### config.mk
export PLATFORM = asap7
export DESIGN_NAME = commit_trace_collector
export DESIGN_NICKNAME = d
export VERILOG_FILES = /design/src/rtl/commit_trace_collector.sv
export SDC_FILE = /design/constraint.sdc
export NUM_CORES = 2
export LEC_CHECK = 0
export ABC_AREA = 1
export BUFFER_PORTS_ARGS = -buffer_cell BUFx2_ASAP7_75t_R
export CAP_MARGIN = 10
export CELL_PAD_IN_SITES_DETAIL_PLACEMENT = 1
export CELL_PAD_IN_SITES_GLOBAL_PLACEMENT = 1
export CORE_ASPECT_RATIO = 0.8
export CORE_MARGIN = 1.2
export CORE_UTILIZATION = 55
export CORNER = TC
export CTS_CLUSTER_DIAMETER = 5
export DETAILED_ROUTE_END_ITERATION = 10
export PLACE_DENSITY_LB_ADDON = 0.1
export SETUP_SLACK_MARGIN = 20.0
export SLEW_MARGIN = 20
export SYNTH_ARGS = -nofsm -noshare
export SYNTH_HDL_FRONTEND = slang
export SYNTH_SLANG_ARGS = --single-unit
### constraint.sdc
# times in ps, capacitances in fF
create_clock -name clk -period 10780 [get_ports clk]
set_input_delay 539 -clock clk [delete_from_list [all_inputs] [get_ports clk]]
set_output_delay 539 -clock clk [all_outputs]
set_load 2 [all_outputs]
### src/rtl/commit_trace_collector.sv
// Observer for the CPU commit/monitor tap: trace FIFO, shadow register file
// and saturating pipeline-event counters. Never back-pressures the core.
module commit_trace_collector #(
  parameter int DEPTH = 16,
  parameter int CNT_W = 32
) (
  input  logic                      clk,
  input  logic                      rst,
  input  logic                      commit_valid,
  input  logic [4:0]                commit_rd,
  input  logic [31:0]               commit_wdata,
  input  logic [1:0]                mon_forwardA,
  input  logic [1:0]                mon_forwardB,
  input  logic                      mon_stall,
  input  logic                      mon_branch_taken,
  input  logic                      enable,
  input  logic                      clear,
  output logic                      trc_valid,
  input  logic                      trc_ready,
  output logic [15:0]               trc_seq,
  output logic [4:0]                trc_rd,
  output logic [31:0]               trc_wdata,
  input  logic [4:0]                q_addr,
  output logic [31:0]               q_data,
  output logic [$clog2(DEPTH):0]    fifo_level,
  output logic                      ovf,
  output logic [CNT_W-1:0]          cnt_commit,
  output logic [CNT_W-1:0]          cnt_stall,
  output logic [CNT_W-1:0]          cnt_branch,
  output logic [CNT_W-1:0]          cnt_fwd,
  output logic [CNT_W-1:0]          cnt_drop
);

  localparam int AW = $clog2(DEPTH);
  localparam int LW = AW + 1;
  localparam logic [LW-1:0] FULL_LVL = LW'(DEPTH);

  function automatic logic [CNT_W-1:0] sat_inc(input logic [CNT_W-1:0] v, input logic inc);
    if (inc && (v != {CNT_W{1'b1}})) begin
      return v + CNT_W'(1);
    end else begin
      return v;
    end
  endfunction

  logic [15:0]     fifo_seq_q   [DEPTH];
  logic [4:0]      fifo_rd_q    [DEPTH];
  logic [31:0]     fifo_wdata_q [DEPTH];
  logic [31:0]     shadow_q     [32];

  logic [AW-1:0]   wr_ptr_q, wr_ptr_d, rd_ptr_q, rd_ptr_d;
  logic [LW-1:0]   level_q, level_d;
  logic [15:0]     seq_q, seq_d;
  logic            ovf_q, ovf_d;
  logic [CNT_W-1:0] cnt_commit_q, cnt_commit_d, cnt_stall_q, cnt_stall_d;
  logic [CNT_W-1:0] cnt_branch_q, cnt_branch_d, cnt_fwd_q, cnt_fwd_d;
  logic [CNT_W-1:0] cnt_drop_q, cnt_drop_d;

  logic acc_s, pop_s, push_s, drop_s, full_s, fwd_any_s, valid_s;

  assign valid_s   = (level_q != LW'(0));
  assign full_s    = (level_q == FULL_LVL);
  assign acc_s     = enable & commit_valid & (commit_rd != 5'd0);
  assign pop_s     = valid_s & trc_ready;
  // A full FIFO still takes the record if the head leaves in the same cycle.
  assign push_s    = acc_s & (~full_s | pop_s) & ~clear;
  assign drop_s    = acc_s & full_s & ~pop_s;
  assign fwd_any_s = (mon_forwardA != 2'b00) | (mon_forwardB != 2'b00);

  // Next-state for pointers, level, sequence number, overflow flag and counters.
  always_comb begin
    wr_ptr_d     = wr_ptr_q;
    rd_ptr_d     = rd_ptr_q;
    level_d      = level_q;
    seq_d        = seq_q;
    ovf_d        = ovf_q;
    cnt_commit_d = cnt_commit_q;
    cnt_stall_d  = cnt_stall_q;
    cnt_branch_d = cnt_branch_q;
    cnt_fwd_d    = cnt_fwd_q;
    cnt_drop_d   = cnt_drop_q;
    if (clear) begin
      wr_ptr_d     = AW'(0);
      rd_ptr_d     = AW'(0);
      level_d      = LW'(0);
      seq_d        = 16'd0;
      ovf_d        = 1'b0;
      cnt_commit_d = CNT_W'(0);
      cnt_stall_d  = CNT_W'(0);
      cnt_branch_d = CNT_W'(0);
      cnt_fwd_d    = CNT_W'(0);
      cnt_drop_d   = CNT_W'(0);
    end else begin
      if (pop_s) begin
        rd_ptr_d = rd_ptr_q + AW'(1);
      end else begin
        rd_ptr_d = rd_ptr_q;
      end
      if (push_s) begin
        wr_ptr_d = wr_ptr_q + AW'(1);
      end else begin
        wr_ptr_d = wr_ptr_q;
      end
      case ({push_s, pop_s})
        2'b10:   level_d = level_q + LW'(1);
        2'b01:   level_d = level_q - LW'(1);
        default: level_d = level_q;
      endcase
      if (acc_s) begin
        seq_d = seq_q + 16'd1;
      end else begin
        seq_d = seq_q;
      end
      if (drop_s) begin
        ovf_d = 1'b1;
      end else begin
        ovf_d = ovf_q;
      end
      cnt_commit_d = sat_inc(cnt_commit_q, acc_s);
      cnt_stall_d  = sat_inc(cnt_stall_q, enable & mon_stall);
      cnt_branch_d = sat_inc(cnt_branch_q, enable & mon_branch_taken);
      cnt_fwd_d    = sat_inc(cnt_fwd_q, enable & fwd_any_s);
      cnt_drop_d   = sat_inc(cnt_drop_q, drop_s);
    end
  end

  // Control and counter state register.
  always_ff @(posedge clk or posedge rst) begin
    if (rst) begin
      wr_ptr_q     <= AW'(0);
      rd_ptr_q     <= AW'(0);
      level_q      <= LW'(0);
      seq_q        <= 16'd0;
      ovf_q        <= 1'b0;
      cnt_commit_q <= CNT_W'(0);
      cnt_stall_q  <= CNT_W'(0);
      cnt_branch_q <= CNT_W'(0);
      cnt_fwd_q    <= CNT_W'(0);
      cnt_drop_q   <= CNT_W'(0);
    end else begin
      wr_ptr_q     <= wr_ptr_d;
      rd_ptr_q     <= rd_ptr_d;
      level_q      <= level_d;
      seq_q        <= seq_d;
      ovf_q        <= ovf_d;
      cnt_commit_q <= cnt_commit_d;
      cnt_stall_q  <= cnt_stall_d;
      cnt_branch_q <= cnt_branch_d;
      cnt_fwd_q    <= cnt_fwd_d;
      cnt_drop_q   <= cnt_drop_d;
    end
  end

  // Trace FIFO storage; contents are only meaningful below the level count.
  always_ff @(posedge clk) begin
    if (push_s) begin
      fifo_seq_q[wr_ptr_q]   <= seq_q;
      fifo_rd_q[wr_ptr_q]    <= commit_rd;
      fifo_wdata_q[wr_ptr_q] <= commit_wdata;
    end
  end

  // Shadow register file, cleared by both reset and clear.
  always_ff @(posedge clk or posedge rst) begin
    if (rst) begin
      for (int i = 0; i < 32; i++) shadow_q[i] <= 32'd0;
    end else if (clear) begin
      for (int i = 0; i < 32; i++) shadow_q[i] <= 32'd0;
    end else if (acc_s) begin
      shadow_q[commit_rd] <= commit_wdata;
    end
  end

  assign trc_valid  = valid_s;
  // Head fields are forced to zero when empty so reset/clear show all-zero outputs.
  assign trc_seq    = valid_s ? fifo_seq_q[rd_ptr_q]   : 16'd0;
  assign trc_rd     = valid_s ? fifo_rd_q[rd_ptr_q]    : 5'd0;
  assign trc_wdata  = valid_s ? fifo_wdata_q[rd_ptr_q] : 32'd0;
  assign q_data     = (q_addr == 5'd0) ? 32'd0 : shadow_q[q_addr];
  assign fifo_level = level_q;
  assign ovf        = ovf_q;
  assign cnt_commit = cnt_commit_q;
  assign cnt_stall  = cnt_stall_q;
  assign cnt_branch = cnt_branch_q;
  assign cnt_fwd    = cnt_fwd_q;
  assign cnt_drop   = cnt_drop_q;

endmodule

== Word-level counts from Yosys, hierarchy flattened ==
Memories as Yosys holds them, arrays and structs flattened.
Cells that the tools add are included.

* $add $sub $neg: 10
* Magnitude comparators: 3
* Equality and inequality tests: 8
* Muxes and demuxes: 34
* Bitwise gates (word level): 17
* Reduce and logical (&&, ||, !) cells: 21

{| class="wikitable"
|+ Operators with widths
! kind !! count
|-
| $mux 1024 || 2
|-
| $bwmux 1024 || 1
|-
| $mux 32 || 15
|-
| $add 32x1->32 const B || 5
|-
| $bmux 32 s5 || 1
|-
| $demux 32 s5 || 1
|-
| $ne 32x32->1 const B || 5
|-
| $mux 16 || 3
|-
| $reduce_bool 2->1 || 11
|-
| $add 16x1->16 const B || 1
|-
| $mux 4 || 4
|-
| $ge 6x6->1 const B || 2
|-
| $not 5->6 || 2
|-
| $and 1x1->1 || 10
|-
| $mux 5 || 2
|-
| $pmux 5 s2 || 1
|-
| $reduce_bool 5->1 || 2
|-
| $add 4x1->4 const B || 2
|-
| $logic_and 1x1->1 || 6
|-
| $lt 6x1->1 const B || 1
|-
| $add 5x1->5 const B || 1
|-
| $eq 5x5->1 const B || 1
|-
| $logic_not 5->1 || 1
|-
| $sub 5x1->5 const B || 1
|-
| 6 further kinds || 12
|}

* Flip-flop bits (word level): 1214
* Bits in writable memories: 848
* Input bits: 54
* Word-level logic and storage cells: 138
* Memories kept: 3

{| class="wikitable"
|+ Memory list
! memory !! depth !! width !! rd ports !! clocked after Yosys merged registers in !! wr ports !! line !! text
|-
| fifo_wdata_q || 16 || 32 || 1 || 0 || 1 || 48 || <nowiki>logic [31:0] fifo_wdata_q [DEPTH];</nowiki>
|-
| fifo_seq_q || 16 || 16 || 1 || 0 || 1 || 46 || <nowiki>logic [15:0] fifo_seq_q [DEPTH];</nowiki>
|-
| fifo_rd_q || 16 || 5 || 1 || 0 || 1 || 47 || <nowiki>logic [4:0] fifo_rd_q [DEPTH];</nowiki>
|}

== Logic depth before layout (Yosys ltp) ==
* Word-level depth: 8
* Gate-level depth with buffers: 12
* Gate-level depth less buffers: 12

== Worst setup path before layout ==
No wires, ideal clock.

* Kind: input to output
* From: in q_addr[1]
* To: out q_data[25]
* Arrival: 764.4 ps
* Data required time: 10241.0 ps
* Path slack: 9476.6 ps
* Cell stages on the path: 10
* Path buffers: 4
* Cell sequence: BUFx2 INVx1 BUFx2 BUFx2 BUFx2 OA21x2 AO32x1 AOI21x1 OAI21x1 AOI21x1

* Word-level cells in the longest chain between the ends: 5

{| class="wikitable"
|+ Ends and longest elaborated chain
! what !! line !! text
|-
| start: declaration || 23 || <nowiki>input logic [4:0] q_addr,</nowiki>
|-
| $not 5->6 (implied by the code) || 179 || <nowiki>assign q_data = (q_addr == 5'd0) ? 32'd0 : shadow_q[q_addr];</nowiki>
|-
| $bmux 32 s5 || 179 ||
|-
| $mux 32 (implied by the code) (2 in a row) || 179 ||
|-
| $mux 32 (*) || 179 ||
|-
| end: declaration || 24 || <nowiki>output logic [31:0] q_data,</nowiki>
|}

Every way passes the cells marked *; elsewhere a longest branch is shown, timed or not. The select of a mux whose other input is x is not followed.

== Worst setup path in the final report ==
* From: in q_addr[0]
* To: out q_data[4]

Same word-level chain as after synthesis.

==> out/results.tsv <==
stage	metric	value	unit
status	status	finished with violations	
status	failed_checks	slew limit	
drt	finalWirelength	42.9	mm
setup_path	reg2reg_from	fifo_level[1]	
yosys	yosysSeqAreaShare	47.3	%
cts	root_buffer	BUFx16f	
power_and_ir_drop	ir_worst_vdd	0.222	mV
cts	clock_path_buffers	4	
yosys	synth_top_area_cell	DFFASRHQNx1	
cts	cts.sinks	2062	
cts	cts_hold_buf	0	
timing	maxSlewViolCount	214	
timing	fin_tns_setup	0	ps
yosys	syn_inst	11000	
timing	hold_viol	0	
drt	drt-vias-per-instance	8.85	
setup_path	crit_start	q_addr[0]	
yosys	syn-cell-area	1500	sq um
drt	vias	112000	
setup_path	crit_path_top_delay_cell	BUFx3	
cts	numCtsBuffers	268	
power_and_ir_drop	p_total	0.685	mW
die	die_h	49.0	um
global_routing	grt_first_pass_wirelength	62.8	mm
die	core-area	2710	sq um
min_path	hold_class	flip-flop to flip-flop	
yosys	syn_avg_cell_area	0.136	sq um
global_routing	grt_max_degree	149	
drt	drt_iter0_drc	3134	
cts	ctsResizeCount	0	
power_and_ir_drop	p_leak	1340	nW
yosys	yosysUniqueCellTypes	43	
setup_path	setup.worst_path.class	input pin to output pin	
yosys	synth_most_common_cell	AO21x1	
timing	finalCriticalPeriod	1645	ps
placed_design	routabilityCongestion	0.582	
cells_and_area	diodes	0	
yosys	yosys_warnings	1	
cells_and_area	synthToLayoutAreaGrowth	12.8	%
cts	clk_latency	126	ps
setup_path	rrSetupSlack	10154	ps
cts	clk_pin_slew	13	ps
setup_path	cp_cell_sequence	BUFx8 -> INVx4 -> BUFx10 -> BUFx3 -> OA21x2 -> AO32x1 -> AO21x1 -> AOI21x1 -> OAI21x1 -> AOI21x1 -> BUFx2	
die	dieArea	2980	sq um
drt	routedWlPerCell	3.39	um
yosys	synth_flop_cell	DFFASRHQNx1	
global_routing	grt_pass1_vias	102000	
yosys	synth_top_area_share	30.8	%
yosys	synth_area_leaders	DFFASRHQNx1, DFFHQNx1, AO21x1, NOR2x1, AO22x1	
global_routing	gr-usage-all-layers	16.7	%
setup_path	path_max_fanout	77	
placed_design	port_buffers	305	
cells_and_area	drive_gt1_share	13.7	%
timing	finalClockSkew	11.4	ps
timing	setup_viol	0	
timing	finalCritPeriodShare	15.3	%
setup_path	required	10241	ps
die	die_w	60.7	um
yosys	async_flop_share	58.9	%
cells_and_area	fin_util	62.4	%
setup_path	end_kind	output pin	
drt	ant_nets	0	
timing	tightest_slew	494	ps
timing	slew_headroom	-54.3	%
drt	dr.pass1.iters	6	
placed_design	place_inst	12200	
cells_and_area	final_cells	12700	
setup_path	r2r-end	fifo_wdata_q[12][14]	
setup_path	worst_ep_arrival_time	1106	ps
setup_path	reg2reg_depth	9	
yosys	synthTopCellsByCount	AO21x1, INVx1, DFFASRHQNx1, BUFx2, NOR2x1	
timing	rsz0062_at_grt	false	
timing	fmax	0.608	GHz
die	num_io_pins	306	
run	maxCapViolCount	0	
placed_design	hpwlAfterDp	24.0	mm
setup_path	max_stage_delay	96	ps
cts	cts_tree	built	
die	start_util	55.3	%
setup_path	crit_end	q_data[4]	
yosys	synth-seq-cells	2062	
drt	route.detailed.drc	0	
setup_path	cp_common_cell	AOI21x1	
die	num_rows	172	
cts	postCtsSetupBuffers	0	
global_routing	overflow	0	
setup_path	cp-start-kind	input pin	
cells_and_area	nNetsFinal	12000	
cts	h-tree-depth	5	
power_and_ir_drop	pwr_density_cell	406	nW/um^2
through the flow:
| step | hold slack, ps | worst slack (ps) | area, sq um |
|---|---|---|---|
| floorplan | 52.7 | 6826 | 1550 |
| global placement | 54.6 | 9143 | 1530 |
| detailed placement | 55.6 | 9152 | 1530 |
| CTS | 55.7 | 9154 | 1680 |
| global route | 58.3 | 9138 | 1690 |
| finish | 55.9 | 9135 | 1690 |
logic make-up after synthesis:
logic type / share of synthesized area (%)
xor+xnor: 0.697
flops: 47.3
other cells: 0.00292
buf+inv: 8.83
simple gates: 12.7
fa+ha+maj: 0.0273
compound gates: 30.5
critical path, delay by kind of cell:
kind                   cells  cell delay (ps)
buffers and inverters      5              288
AO/OA/AOI/OAI              6              163
worst min path at each step:
stage	from	end	slack (ps)	depth (start not counted)
finish	shadow_q[1018]	shadow_q[1018]	56	1
floorplan	shadow_q[1022]	shadow_q[1022]	53	1
global route	shadow_q[1010]	shadow_q[1010]	58	1
global placement	shadow_q[1022]	shadow_q[1022]	55	1
detailed placement	shadow_q[1018]	shadow_q[1018]	56	1
CTS	shadow_q[1018]	shadow_q[1018]	56	1
final cells by class:
cell class / count / area [sq um]
Fill cell: 18600 / 1020
Sequential cell: 2062 / 707
Multi-Input combinational cell: 6624 / 656
Clock buffer: 361 / 134
Inverter: 1261 / 55.9
Tie cell: 1214 / 53.1
Timing Repair Buffer: 502 / 49.8
Clock inverter: 109 / 16.0
Tap cell: 518 / 15.1
layer usage:
layer,track usage [%],wire length (um),vias up
M2,40.3,14700,63700
M5,2.86,1120,22
M3,33.8,20600,9370
M4,5.08,6440,880
M6,0.0226,22,2
M7,0.00919,2,-
M1,-,-,38000
layout by cell type (no fill, tap or decap), types with 12 or more instances in the layout:
| master | count |
|---|---|
| AO21x1 | 2358 |
| INVx1 | 1232 |
| DFFASRHQNx1 | 1214 |
| TIEHIx1 | 1214 |
| NOR2x1 | 924 |
| DFFHQNx1 | 848 |
| NAND2x1 | 730 |
| AO22x1 | 576 |
| AO32x1 | 527 |
| OA21x2 | 483 |
| BUFx2 | 325 |
| OAI21x1 | 291 |
| BUFx24 | 275 |
| AOI21x1 | 234 |
| AND3x1 | 167 |
| BUFx3 | 126 |
| AND2x2 | 75 |
| XOR2x2 | 63 |
| NAND3x1 | 54 |
| OR3x1 | 43 |
| BUFx6f | 40 |
| BUFx16f | 39 |
| BUFx10 | 34 |
| INVx3 | 31 |
| INVx2 | 21 |
| AND4x1 | 21 |
| INVx6 | 20 |
| INVx4 | 19 |
| INVx5 | 16 |
| NOR3x1 | 13 |
| BUFx8 | 12 |
flip-flops by register name, summed over array words and instances (netlist names):
name and flops:
wr_ptr_q 4, cnt_fwd 32, fifo_seq_q 256, cnt_drop 32
seq_q 16, ovf 1, cnt_stall 32, cnt_branch 32
fifo_level 5, fifo_wdata_q 512, cnt_commit 32, fifo_rd_q 80
rd_ptr_q 4, shadow_q 1024
where the power goes:
| group | leakage (nW) | internal [mW] | switching, mW |
|---|---|---|---|
| Sequential | 354 | 0.177 | 0.00522 |
| Combinational | 756 | 0.0413 | 0.0597 |
| Clock | 230 | 0.284 | 0.116 |
(Power assumes the default switching activity.)
